## src/rtl/quad_step_decoder.sv

```systemverilog
// Quadrature encoder front end: synchronize, debounce and decode A/B into step/direction pulses.
// Latency: DEBOUNCE_CYCLES+3 rising edges from a raw level change to the registered step/err pulse.
// Backpressure: none; the encoder cannot be stalled, so every decoded step pulses exactly once.
//
// Ports:
//   clk      - sole clock, all state updates on the rising edge
//   reset    - synchronous, active-high
//   enc_a    - raw encoder channel A (asynchronous to clk)
//   enc_b    - raw encoder channel B (asynchronous to clk)
//   step     - one-cycle pulse per decoded step (counter enable)
//   up_down  - direction of the latest step, 1 = up, 0 = down (counter direction)
//   err      - one-cycle pulse on an illegal quadrature transition
//   armed    - high once the inputs have settled after reset and decoding is active
module quad_step_decoder #(
    parameter int unsigned DEBOUNCE_CYCLES = 4,
    parameter bit          X4_MODE         = 1'b1
) (
    input  logic clk,
    input  logic reset,
    input  logic enc_a,
    input  logic enc_b,
    output logic step,
    output logic up_down,
    output logic err,
    output logic armed
);

    // Counter widths: debounce counter never exceeds DEBOUNCE_CYCLES-1 (<= 254),
    // the settle counter never exceeds DEBOUNCE_CYCLES+1 (<= 256).
    localparam logic [8:0] DB_LIMIT    = 9'(DEBOUNCE_CYCLES);
    localparam logic [8:0] SETTLE_LAST = 9'(DEBOUNCE_CYCLES + 1);

    typedef enum logic [1:0] {
        TR_NONE,
        TR_UP,
        TR_DOWN,
        TR_ILLEGAL
    } trans_t;

    // ------------------------------------------------------------------
    // Two-flop synchronizers; bit [1] is the only stage the rest of the
    // design is allowed to look at.
    // ------------------------------------------------------------------
    logic [1:0] sync_a;
    logic [1:0] sync_b;

    always_ff @(posedge clk) begin
        if (reset) begin
            sync_a <= '0;
            sync_b <= '0;
        end else begin
            sync_a <= {sync_a[0], enc_a};
            sync_b <= {sync_b[0], enc_b};
        end
    end

    // ------------------------------------------------------------------
    // Debounce filters. A counter runs while the synchronized level
    // disagrees with the filtered level and is cleared whenever they
    // agree, so only an uninterrupted disagreement of DEBOUNCE_CYCLES
    // cycles flips the filtered value.
    // ------------------------------------------------------------------
    logic [7:0] cnt_a, cnt_b;
    logic [7:0] cnt_a_nxt, cnt_b_nxt;
    logic       filt_a, filt_b;
    logic       filt_a_nxt, filt_b_nxt;
    logic [8:0] cnt_a_inc, cnt_b_inc;

    assign cnt_a_inc = {1'b0, cnt_a} + 9'd1;
    assign cnt_b_inc = {1'b0, cnt_b} + 9'd1;

    always_comb begin
        cnt_a_nxt  = '0;
        filt_a_nxt = filt_a;
        if (sync_a[1] != filt_a) begin
            if (cnt_a_inc == DB_LIMIT) begin
                // Counter would reach the limit: accept the new level and
                // leave the counter cleared for the next change.
                filt_a_nxt = ~filt_a;
            end else begin
                cnt_a_nxt = cnt_a_inc[7:0];
            end
        end
    end

    always_comb begin
        cnt_b_nxt  = '0;
        filt_b_nxt = filt_b;
        if (sync_b[1] != filt_b) begin
            if (cnt_b_inc == DB_LIMIT) begin
                filt_b_nxt = ~filt_b;
            end else begin
                cnt_b_nxt = cnt_b_inc[7:0];
            end
        end
    end

    always_ff @(posedge clk) begin
        if (reset) begin
            cnt_a  <= '0;
            cnt_b  <= '0;
            filt_a <= 1'b0;
            filt_b <= 1'b0;
        end else begin
            cnt_a  <= cnt_a_nxt;
            cnt_b  <= cnt_b_nxt;
            filt_a <= filt_a_nxt;
            filt_b <= filt_b_nxt;
        end
    end

    // ------------------------------------------------------------------
    // Arming: wait until both channels have agreed with their filtered
    // values for DEBOUNCE_CYCLES+2 consecutive cycles, so whatever level
    // the encoder sits at after reset is absorbed silently.
    // ------------------------------------------------------------------
    logic       settled_now;
    logic [8:0] settle_cnt;

    assign settled_now = (sync_a[1] == filt_a) && (sync_b[1] == filt_b);

    always_ff @(posedge clk) begin
        if (reset) begin
            settle_cnt <= '0;
            armed      <= 1'b0;
        end else if (!armed) begin
            if (settled_now) begin
                if (settle_cnt == SETTLE_LAST) begin
                    armed <= 1'b1;
                end else begin
                    settle_cnt <= settle_cnt + 9'd1;
                end
            end else begin
                settle_cnt <= '0;
            end
        end
    end

    // ------------------------------------------------------------------
    // Transition classification. The previous quadrature state is kept
    // one cycle behind the filtered state, so a filtered update is seen
    // here the cycle after it happens and the result lands in the output
    // register on the following edge.
    // ------------------------------------------------------------------
    logic [1:0] quad;
    logic [1:0] quad_prev;
    trans_t     trans;

    assign quad = {filt_a, filt_b};

    always_ff @(posedge clk) begin
        if (reset) begin
            quad_prev <= 2'b00;
        end else begin
            quad_prev <= quad;
        end
    end

    // Up sequence is 00 -> 01 -> 11 -> 10 -> 00; both bits changing at
    // once cannot be attributed to a direction.
    always_comb begin
        trans = TR_NONE;
        case ({quad_prev, quad})
            4'b00_01, 4'b01_11, 4'b11_10, 4'b10_00: trans = TR_UP;
            4'b00_10, 4'b10_11, 4'b11_01, 4'b01_00: trans = TR_DOWN;
            4'b00_11, 4'b11_00, 4'b01_10, 4'b10_01: trans = TR_ILLEGAL;
            default:                                 trans = TR_NONE;
        endcase
    end

    // ------------------------------------------------------------------
    // Step generation. In x1 mode the accumulator counts edges within a
    // detent; it is cleared the moment it would reach +/-4, so the stored
    // value always stays within -3..+3.
    // ------------------------------------------------------------------
    logic signed [3:0] acc;
    logic signed [3:0] acc_nxt;
    logic              step_nxt;
    logic              err_nxt;
    logic              up_down_nxt;

    always_comb begin
        step_nxt    = 1'b0;
        err_nxt     = 1'b0;
        up_down_nxt = up_down;
        acc_nxt     = acc;
        if (armed) begin
            case (trans)
                TR_UP: begin
                    if (X4_MODE) begin
                        step_nxt    = 1'b1;
                        up_down_nxt = 1'b1;
                    end else if (acc == 4'sd3) begin
                        step_nxt    = 1'b1;
                        up_down_nxt = 1'b1;
                        acc_nxt     = 4'sd0;
                    end else begin
                        acc_nxt = acc + 4'sd1;
                    end
                end
                TR_DOWN: begin
                    if (X4_MODE) begin
                        step_nxt    = 1'b1;
                        up_down_nxt = 1'b0;
                    end else if (acc == -4'sd3) begin
                        step_nxt    = 1'b1;
                        up_down_nxt = 1'b0;
                        acc_nxt     = 4'sd0;
                    end else begin
                        acc_nxt = acc - 4'sd1;
                    end
                end
                TR_ILLEGAL: begin
                    err_nxt = 1'b1;
                    acc_nxt = 4'sd0;
                end
                default: begin
                end
            endcase
        end
    end

    always_ff @(posedge clk) begin
        if (reset) begin
            acc     <= 4'sd0;
            step    <= 1'b0;
            err     <= 1'b0;
            up_down <= 1'b1;
        end else begin
            acc     <= acc_nxt;
            step    <= step_nxt;
            err     <= err_nxt;
            up_down <= up_down_nxt;
        end
    end

endmodule

```

## config.mk

```make
export PLATFORM = asap7
export DESIGN_NAME = quad_step_decoder
export DESIGN_NICKNAME = d
export VERILOG_FILES = /design/src/rtl/quad_step_decoder.sv
export SDC_FILE = /design/constraint.sdc
export NUM_CORES = 1
export LEC_CHECK = 0
export BUFFER_PORTS_ARGS = -buffer_cell BUFx2_ASAP7_75t_R
export CAP_MARGIN = 20
export CORE_ASPECT_RATIO = 0.75
export CORE_MARGIN = 2
export CORE_UTILIZATION = 26
export CORNER = BC
export DETAILED_ROUTE_END_ITERATION = 8
export HOLD_SLACK_MARGIN = 3.0
export SLEW_MARGIN = 20
export SYNTH_ARGS = -nofsm -noshare
export SYNTH_HDL_FRONTEND = slang
export SYNTH_SLANG_ARGS = --single-unit
```

## constraint.sdc

```tcl
# times in ps, capacitances in fF
create_clock -name clk -period 185 [get_ports clk]
set_input_delay 27.75 -clock clk [delete_from_list [all_inputs] [get_ports clk]]
set_output_delay 27.75 -clock clk [all_outputs]
set_load 1 [all_outputs]
```

; Yosys cells after proc, flatten, opt, wreduce, memory -nomap -nowiden
; Memory sizes are Yosys's and may differ from the RTL's.
; Index checks and enable logic that the tools add are counted.
[classes]
add_sub_neg = 3
n_reduce_logical = 10
n_mux = 8
bitwise = 5
eq_ne = 11
[op_table]
columns = operator, n
row1 = 9-bit by 3-bit == test with 1-bit output (second input constant), 3
row2 = 8-bit by 1-bit adder with 9-bit output (second input constant), 2
row3 = 9-bit 2-to-1 mux, 2
row4 = 9-bit by 1-bit adder with 9-bit output (second input constant), 1
row5 = 2-bit AND reduction, 4
row6 = 3-bit OR reduction, 2
row7 = 1-bit 2-to-1 mux, 5
row8 = 1-bit NOT, 5
row9 = 2-bit == test (second input constant), 2
row10 = 2-bit OR reduction, 2
row11 = 1-bit == test, 2
row12 = 2-bit by 1-bit == test with 1-bit output (second input constant), 1
row13 = 1-bit != test, 2
row14 = 2-bit != test (second input constant), 1
row15 = 1-bit one-hot mux with 2 select lines, 1
row16 = 2-bit nonzero test, 1
row17 = 1-bit logical AND, 1
[totals]
rom_bits = 32
regBits = 37
n_memories = 1
wordCells = 50
out_inout_bits = 4
[mem_list]
columns = memory, words, word_bits, rd, rd_clocked_by_memory_dff, wr, line_no
row1 = (name not given), 16, 2, 1, 0, 0, 163  ; case ({quad_prev, quad})

; Longest topological paths before layout
; Gate-level depths: netlist of the first run.
[depth]
depth_word = 4
mapped_depth = 5
mapped_depth_nobuf = 4

; Worst setup path before layout of the first run
; OpenSTA, ideal clock, no wires.
[synth_timing]
path_kind = reg-to-reg
from = register settle_cnt[2]
to = register settle_cnt[6]
period_less_slack_ps = 178.2
required_ps = 170.0
stages_incl_launch_ff = 5
n_path_buf = 0
arrival_ps = 163.2
path_slack_ps = 6.8
cell_sequence = DFFHQNx1 OR4x1 OR4x2 XOR2x2 AND2x2
[synth_between]
elab_chain_len = 3
elab_cells_between_ends = 6
cone_classes = add/sub: 1 / eq/ne: 2 / mux: 2 / reduce/logical: 1
[synth_rtl]
columns = element, line_no
row1 = start: declaration, 118  ; logic [8:0] settle_cnt;
row2 = start signal: assignment, 131  ; settle_cnt <= settle_cnt + 9'd1;
row3 = 9-bit by 1-bit adder with 9-bit output or 9-bit by 3-bit == test with 1-bit output (tied branches), "131, 128"
row4 = 9-bit 2-to-1 mux or 2-bit != test (tied branches), --
row5 = 9-bit 2-to-1 mux or 2-bit AND reduction (tied branches), --
; Parallel ways exist; a longest one is shown, timed or not. The select of a mux whose other input is x is not followed.
; A chain may end at the register's enable or synchronous reset.

; Final worst setup path of the first run
[layout_timing]
from = register settle_cnt[3]
to = register settle_cnt[6]
; Same word-level chain as after synthesis.

==> summary.md, run 1 <==
| Metric | Value |
|---|---|
| Sw Pwr | 123 uW |
| Synth Cell Area | 24.0 um2 |
| Required time of the critical path | 221 ps |
| DRT Pass-1 Iters | 4 |
| Final ANT Viol Nets | 0 |
| CP arrival | 203 ps |
| Dominant cell type by area after synthesis | DFFHQNx1 |
| Worst-path clk slew | 17 ps |
| Syn nets | 177 |
| Root Buffer | BUFx4 |
| Unique cell type count in the Yosys netlist | 26 |
| Starting Density | 26.9% |
| Worst skew pair latency | 42 ps |
| Reg power frac | 52.3% |
| Seq cells post-synth | 37 |
| Final Critical Period | 167 ps |
| Crit end category | register |
| Final wirelength | 360 um |
| Clock Path Buffers | 2 |
| Layout Utilization | 31.9% |
| Reg-to-Reg Start | settle_cnt[3] |
| Storage cell area | 10.8 um2 |
| Logic pwr share | 6.4% |
| First-pass GRT wire length | 581 um |
| IO buf count | 7 |
| RSZ-0062 raised after global routing | no |
| Via/cell ratio | 5.76 |
| Die Height | 12.3 um |
| Routed vias | 1508 |
| Mean Syn Cell Area | 0.139 um2 |
| Cts repair resizes | 0 |
| Vias in the first global route | 1297 |
| Slowest-stage cell, CP | OR4x2 |
| IO Count | 8 |
| Clock sink count | 37 |
| Clk network pwr share | 41.3% |
| Worst Setup Start Kind | register |
| Worst path max stage delay | 42 ps |
| Origin of the worst min-delay path | enc_b |
| Most common cell in the netlist | DFFHQNx1 |
| Placed cells | 252 |
| CP startpoint | settle_cnt[3] |
| Initial DRC Count | 43 |
| Status | complete, no violations |
| Min-Delay Path Class | in2reg |
| Slew HR | 87.0% |
| Sw frac | 20.8% |
| Crit path cell chain | OR4x1, OR4x2, XOR2x2, AND2x2 |
| Worst slew pin tran | 41.6 ps |
| Post-Layout Cell Count | 262 |
| Grt ovf | 0 |
| Leakage | 0.0184 uW |
| Die Wd | 15.1 um |
| Core area | 89.2 um2 |
| Fin Setup TNS | 0 ps |
| Fin crit share | 90.2% |
| Nets | 205 |
| Final setup viols | 0 |
| Fin area | 28.5 um2 |
| Syn Inst Count | 173 |
| Part of the Yosys area used for sequential elements | 45.0% |
| Critical path class | reg2reg |
| Critical path peak fanout | 6 |
| Antenna Cells | 0 |
| CTS buffer count | 5 |
| Top post-synthesis cells by area | DFFHQNx1 (45%), XOR2x2 (6.0%), OR3x1 (5.1%), AND3x1 (4.7%), AND2x2 (4.4%) |
| Worst vdd ir | 0.00672 V |
| Final Slew Violations | 0 |
| Synth top area share | 45.0% |
| Post-CTS setup buffers | 0 |
| Max_cap viols | 0 |
| Largest net degree at the start of global routing | 15 |
| Gpl congestion | 0.521 |
| Area of the multi-input gates | 12.2 um2 |
| H-tree levels | 2 |
| Ratio of cells with drive above 1 in the final layout | 34.2% |
| Clock Skew | 2.54 ps |
| Synth warn | 1 |
| DP Area | 27.3 um2 |
| Max Clk Rate | 5990 MHz |
| Fraction of registers with async set/reset | 0% |
| Hold Fails Final Rpt | 0 |
| Final Hold Slack | 7.25 ps |
| Pwr/cell area | 20800 nW/um2 |
| Num rows | 30 |
| Fillers | 387 |
| Post-synth top cells | DFFHQNx1 (37), INVx1 (15), OR3x1 (14) |
| Area growth from synthesis to layout | 18.7% |
| Internal | 468 uW |
| DRC | 0 |
| CP bufs+invs | 0 |
| Commonest register cell after synthesis | DFFHQNx1 |
| Top Family by Delay on Critical Path | simple AND/OR/NAND/NOR gates |
| CTS tree | built |
| Die area | 186 um2 |
| Routed length per instance | 1.37 um |
| GRT Total Usage | 2.44% |
| DPL Wire Length | 268 um |
==> power by group through the flow <==
| stage | clock network, uW | logic [uW] | registers [uW] |
|---|---|---|---|
| final | 244 | 37.7 | 309 |
| after global routing | 259 | 39.5 | 309 |
| after CTS | 248 | 37.9 | 309 |
| after detailed placement | 0 | 36.9 | 320 |
| after global placement | 0 | 37.0 | 320 |
| after floorplan | 0 | 27.8 | 321 |
==> state kept, by name (all words and copies together) (netlist names) <==
signal,cells
filt_b,1
armed,1
cnt_b,8
settle_cnt,9
sync_a,2
cnt_a,8
sync_b,2
err,1
up_down,1
step,1
quad_prev,2
filt_a,1
==> placed cells by master (no fill, tap or decap), types with 7 or more instances in the layout <==
cell and n:
DFFHQNx1 37, XOR2x2 9, AND4x1 8, NOR2x1 11, BUFx3 16, BUFx2 10
INVx1 15, AND2x2 12, OR3x1 14, OAI21x1 8, AND3x1 13, NAND2x1 9
AO21x1 7
==> through the flow <==
step,power [uW],setup WS (ps)
after floorplan,349,6.80
after global placement,357,14.0
after detailed placement,357,13.4
after CTS,595,18.3
after global routing,607,15.2
final,591,18.1
==> routing by layer <==
layer | GRT usage [%] | up-vias | wire length (um)
M1 | - | 648 | -
M2 | 6.34 | 782 | 180
M3 | 3.56 | 67 | 139
M4 | 0.966 | 11 | 29
M5 | 1.25 | 0 | 10
M6 | 0 | 0 | 0
M7 | 0 | - | 0
==> layout make-up <==
class                   instances  share of cell area [%]
clock buffers                   8                    3.68
inverters                      15                    2.30
repair buffers                 25                    7.22
well taps                      60                    6.14
flip-flops and latches         37                    37.9
multi-input cells             117                    42.8
==> path summary, 6_finish.rpt <==
kind | end | slack [ps] | depth (start not counted)
worst max-delay path | settle_cnt[6] | 18 | 4
worst min-delay path | sync_b[0] | 7 | 3
worst max register to register | settle_cnt[6] | 18 | 4
worst min register to register | sync_b[1] | 33 | 1
==> logic make-up after synthesis <==
kind of cell           count (synthesis)  share of synthesized area, %
XOR/XNOR                              14                          9.36
AND/OR/NAND/NOR                       81                          31.5
buffers and inverters                 19                          4.25
AO/OA/AOI/OAI                         22                          9.90
flip-flops                            37                          45.0
==> worst reg2reg max path, stage delays in order, from the launching register on <==
cell	delay, ps
DFFHQNx1	41
OR4x1	36
OR4x2	43
XOR2x2	28
AND2x2	14
==> repair_timing <==
action                     CTS  global route
hold buffers                 2             0
setup endpoints to repair    0             0
hold endpoints to repair     2             0
Note: power is estimated with default switching activity, not from simulation.
==> run 2, diff against run 1 <==
- CORE_MARGIN: 2 -> 1
- PLACE_DENSITY: unset -> 0.5
- SLEW_MARGIN: 20 -> 10
==> run 2 against run 1 <==
Effect of this change: flip-flop and latch count stayed put; via count decreased by 0.53%; first-iteration DRC count fell by 16%; combinational power is 1% lower; largest cell class unchanged; sequential share of layout area is 0.21 points higher; design area shrank 0.56%; cell count unchanged; fmax down 1.2%; setup slack lost 2.0 ps; register-to-register slack got worse by 2 ps; clock skew grew 1.4 ps; critical path depth did not move.
==> summary.md, run 2 (same netlist as run 1, synthesis figures left out) <==
| Metric | Value |
|---|---|
| Status | complete, no violations |
| DRT Pass-1 Iters | 3 |
| Top reg by flops | settle_cnt |
| Worst-path clk slew | 20 ps |
| Critical path class | reg2reg |
| H-tree levels | 2 |
| Sw frac | 23.4% |
| Final setup viols | 0 |
| Root Buffer | BUFx4 |
| DRC | 0 |
| Max Clk Rate | 5920 MHz |
| Worst slew pin tran | 42.9 ps |
| Grt ovf | 0 |
| Final Critical Period | 169 ps |
| Area growth from synthesis to layout | 18.0% |
| Fin Setup TNS | 0 ps |
| Slew HR | 86.6% |
| Die area | 135 um2 |
| DPL Wire Length | 260 um |
| Clock Skew | 3.96 ps |
| Internal | 430 uW |
| Max reg flops | 9 |
| Gpl congestion | 0.476 |
| Pwr/cell area | 19800 nW/um2 |
| Logic pwr share | 6.6% |
| Max_cap viols | 0 |
| Fin crit share | 91.3% |
| Top Family by Delay on Critical Path | simple AND/OR/NAND/NOR gates |
| Worst Setup Start Kind | register |
| CTS tree | built |
| Hold Fails Final Rpt | 0 |
| Required time of the critical path | 219 ps |
| Layout Utilization | 31.7% |
| R2R cell count | 4 |
| Leakage | 0.0182 uW |
| IO Count | 8 |
| Final wirelength | 349 um |
| Crit path cell chain | OR4x1, OR4x2, XOR2x2, AND2x2 |
| CP startpoint | settle_cnt[3] |
| Antenna Cells | 0 |
| Biggest regs | settle_cnt: 9 flops, cnt_a: 8 flops, cnt_b: 8 flops |
| Critical path peak fanout | 6 |
| First-pass GRT wire length | 609 um |
| Worst skew pair latency | 43 ps |
| CP bufs+invs | 0 |
| CP Depth | 4 |
| Fillers | 414 |
| RSZ-0062 raised after global routing | no |
| Die Height | 10.3 um |
| Sw Pwr | 131 uW |
| Routed vias | 1500 |
| Vias in the first global route | 1419 |
| GRT Total Usage | 3.50% |
| Post-CTS setup buffers | 0 |
| Num rows | 30 |
| Final Slew Violations | 0 |
| Worst Setup EP | settle_cnt[6] |
| CTS buffer count | 5 |
| Core area | 89.2 um2 |
| Initial DRC Count | 36 |
| Ratio of cells with drive above 1 in the final layout | 34.2% |
| Clock Path Buffers | 2 |
| Worst path max stage delay | 43 ps |
| Clk network pwr share | 38.4% |
| Largest net degree at the start of global routing | 15 |
| Nets | 205 |
| Crit end category | register |
| Die Wd | 13.1 um |
| Reg-to-Reg Start | settle_cnt[3] |
| Flop-to-flop setup slack | 16 ps |
| CP arrival | 203 ps |
| Routed length per instance | 1.33 um |
| Reg2reg end | settle_cnt[6] |
| Worst vdd ir | 0.00713 V |
| Most common cell after layout, fill and taps aside | DFFHQNx1 |
| Clock sink count | 37 |
| Reg power frac | 55.0% |
| M2 WL | 168 um |
| M3 WL | 144 um |
| Starting Density | 26.9% |
| Final ANT Viol Nets | 0 |
| Min-Delay Path Class | in2reg |
| Most frequent cells in the layout | DFFHQNx1 (37), BUFx3 (16), INVx1 (15) |
| IO buf count | 7 |
| Via/cell ratio | 5.73 |
| WL M4 | 29 um |
| Slowest-stage cell, CP | OR4x2 |
[run 2: cell types whose count changed in the layout (fill, tap and decap cells not counted), sizes merged]
| cell | before | now |
|---|---|---|
| INV | 15 | 17 |
| BUF | 33 | 31 |
[run 2: layer usage]
metal	share of wire [%]	global-route usage (%)	up-vias
M1	-	-	648
M5	2.0	1.12	0
M2	48	8.82	789
M6	0	0	0
M7	0	0	-
M4	8.3	1.78	9
M3	41	5.61	54
[run 2: power groups by stage]
stage | registers [uW] | clock network, uW | logic, uW
2_1_floorplan | 321 | 0 | 27.8
3_3_place_gp | 320 | 0 | 36.7
3_5_place_dp | 320 | 0 | 36.5
4_1_cts | 309 | 219 | 37.4
5_1_grt | 309 | 228 | 39.0
6_report | 309 | 215 | 37.3
[run 2: cell type report]
class	instances	area, um2	share of cell area (%)
clock buffer	6	0.744	2.62
clock inverter	2	0.146	0.515
inverter	15	0.656	2.32
multi-input combinational	117	12.2	43.0
sequential	37	10.8	38.1
tap	60	1.75	6.18
timing repair buffer	25	2.06	7.26
[run 2: tightest hold or removal path, cell delays in order]
cell    delay (ps)
BUFx2           10
BUFx2           12
AND2x2          12
[run 2: per-stage QoR]
stage	instance area [um2]	hold WS [ps]	total power [uW]	worst slack, ps	instances
floorplan	24.0	29.9	349	6.80	173
global placement	27.3	33.0	357	14.5	252
detailed placement	27.3	33.3	357	12.7	252
CTS	28.3	6.90	565	16.8	262
global route	28.3	5.97	576	11.7	262
finish	28.3	7.18	561	16.1	262
[run 2: worst min-delay path by stage]
stage / from / to / slack (ps) / depth (start not counted)
finish: enc_a / sync_a[0] / 7 / 3
detailed placement: sync_a[0] / sync_a[1] / 33 / 1
global placement: sync_b[0] / sync_b[1] / 33 / 1
CTS: enc_a / sync_a[0] / 7 / 3
global route: enc_a / sync_a[0] / 6 / 3
floorplan: enc_a / sync_a[0] / 30 / 1
[run 2: what timing repair did]
item	CTS	global route
hold buffers	2	0
resized for setup	0	0
hold endpoints to repair	2	0
==> run 3, diff against run 2 <==
- clock period: 185 -> 168 ps (I/O delays scaled with it)
==> run 3 against run 2 <==
Effect of this change: global-route usage barely moved; first-iteration DRC count fell by 58%; die area did not move; register-to-register slack got worse by 12 ps; largest power group unchanged; total power rose by 13%; cell count rose by 2.7%.
==> summary.md, run 3 (same netlist as run 1, synthesis figures left out) <==
| Metric | Value |
|---|---|
| Status | complete, no violations |
| Area growth from synthesis to layout | 21.0% |
| Slew HR | 86.2% |
| Worst Hold Path Cells | 3 |
| Storage cell area | 10.8 um2 |
| Gpl congestion | 0.504 |
| Origin of the worst min-delay path | enc_a |
| Cts repair resizes | 0 |
| M4 GRT Util | 1.87% |
| Clock sink count | 37 |
| Required time of the critical path | 204 ps |
| Reg power frac | 53.7% |
| CP arrival | 199 ps |
| Max Clk Rate | 6110 MHz |
| Max_cap viols | 0 |
| Reg2reg end | settle_cnt[6] |
| IO buf count | 7 |
| CTS buffer count | 5 |
| Worst skew pair latency | 41 ps |
| RSZ-0062 raised after global routing | no |
| Critical path class | reg2reg |
| Routed length per instance | 1.34 um |
| Layout Utilization | 32.5% |
| Final ANT Viol Nets | 0 |
| Max reg flops | 9 |
| Die Height | 10.3 um |
| Pwr/cell area | 21800 nW/um2 |
| Fin crit share | 97.4% |
| Final wirelength | 360 um |
| Clk network pwr share | 39.7% |
| Root Buffer | BUFx4 |
| Antenna Cells | 0 |
| Worst Setup Start Kind | register |
| DPL Wire Length | 272 um |
| Hold Fails Final Rpt | 0 |
| Clock Skew | 1.96 ps |
| Via/cell ratio | 5.60 |
| Clock Path Buffers | 2 |
| Internal | 497 uW |
| Logic pwr share | 6.6% |
| Ratio of cells with drive above 1 in the final layout | 36.8% |
| Total power | 633 uW |
| Die area | 135 um2 |
| Crit end category | register |
| Nets | 212 |
| DRC | 0 |
| Die Wd | 13.1 um |
| Leakage | 0.0194 uW |
| Top reg by flops | settle_cnt |
| Final Slew Violations | 0 |
| CTS tree | built |
| Num rows | 30 |
| Initial DRC Count | 15 |
| H-tree levels | 2 |
| Sw frac | 21.6% |
| Reg-to-Reg Start | settle_cnt[2] |
| Most frequent cells in the layout | DFFHQNx1 (36), BUFx3 (23), INVx1 (15) |
| R2R cell count | 4 |
| Final setup viols | 0 |
| Worst slew pin tran | 44.1 ps |
| Sw Pwr | 137 uW |
| Fillers | 405 |
| Critical path peak fanout | 6 |
| Sink of the worst hold path | sync_a[0] |
| Most common cell after layout, fill and taps aside | DFFHQNx1 |
| Area of the multi-input gates | 12.2 um2 |
| Largest net degree at the start of global routing | 15 |
| GRT Total Usage | 3.54% |
| Starting Density | 26.9% |
| First-pass GRT wire length | 608 um |
| IO Count | 8 |
| Worst-path clk slew | 17 ps |
| Vias in the first global route | 1390 |
| Biggest regs | settle_cnt: 9 flops, cnt_a: 8 flops, cnt_b: 8 flops |
| Flop-to-flop setup slack | 4 ps |
| Core area | 89.2 um2 |
| Final Critical Period | 164 ps |
| Worst vdd ir | 0.00633 V |
| M3 capacity usage during global routing | 5.25% |
| GRT busiest layer | M2 |
| DRT Pass-1 Iters | 4 |
| Routed vias | 1506 |
| Min-Delay Path Class | in2reg |
| Grt ovf | 0 |
| GRT M2 Usage | 9.41% |
## run 3: changes by cell type in the layout (fill, tap and decap cells not counted), sizes merged
cell / before / now
BUF: 31 / 40
INV: 17 / 15
## run 3: cell type report
cell class | instances | area share (%)
multi-input combinational | 117 | 42.0
sequential | 37 | 37.2
timing repair buffer | 32 | 9.19
tap | 60 | 6.02
clock buffer | 8 | 3.36
inverter | 15 | 2.26
## run 3: power groups by stage
stage,sequential [uW],combinational (uW),clock (uW)
floorplan,354,30.6,0
global placement,352,41.3,0
detailed placement,352,40.9,0
CTS,340,42.0,258
global route,340,44.0,266
finish,340,41.8,251
## run 3: worst max-delay path: stages (launching register included)
cell and delay [ps]:
DFFHQNx1 39, OR4x1 35, OR4x2 42, XOR2x2 28, AND2x2 14
## run 3: worst max-delay path by stage
stage / endpoint / cells after the start / start
after floorplan: settle_cnt[6] / 4 / settle_cnt[2]
after detailed placement: settle_cnt[6] / 4 / settle_cnt[3]
after global placement: settle_cnt[6] / 4 / settle_cnt[3]
after CTS: settle_cnt[6] / 4 / settle_cnt[2]
after global routing: settle_cnt[6] / 4 / settle_cnt[2]
final: settle_cnt[6] / 4 / settle_cnt[2]
## run 3: stage by stage
stage	hold slack (ps)	cell area [um2]	setup TNS (ps)	worst slack [ps]	instances
floorplan	27.4	24.0	-11.0	-9.85	173
global placement	33.0	27.9	-0.283	-0.283	259
detailed placement	33.0	27.9	-1.13	-1.13	259
CTS	5.23	29.0	0	3.57	269
global route	4.38	29.0	0	0.0109	269
finish	6.00	29.0	0	4.37	269
## run 3: routing by layer
layer,part of all wire [%],wire length (um)
M2,51,185
M3,39,139
M4,8.1,29
M5,1.4,5
M6,0,0
M7,0,0
## run 3: repair_timing
item / CTS / global route
hold buffers: 2 / 0
hold endpoints to repair: 2 / 0
setup buffers: 0 / 0
endpoints found under the setup margin: 0 / 1
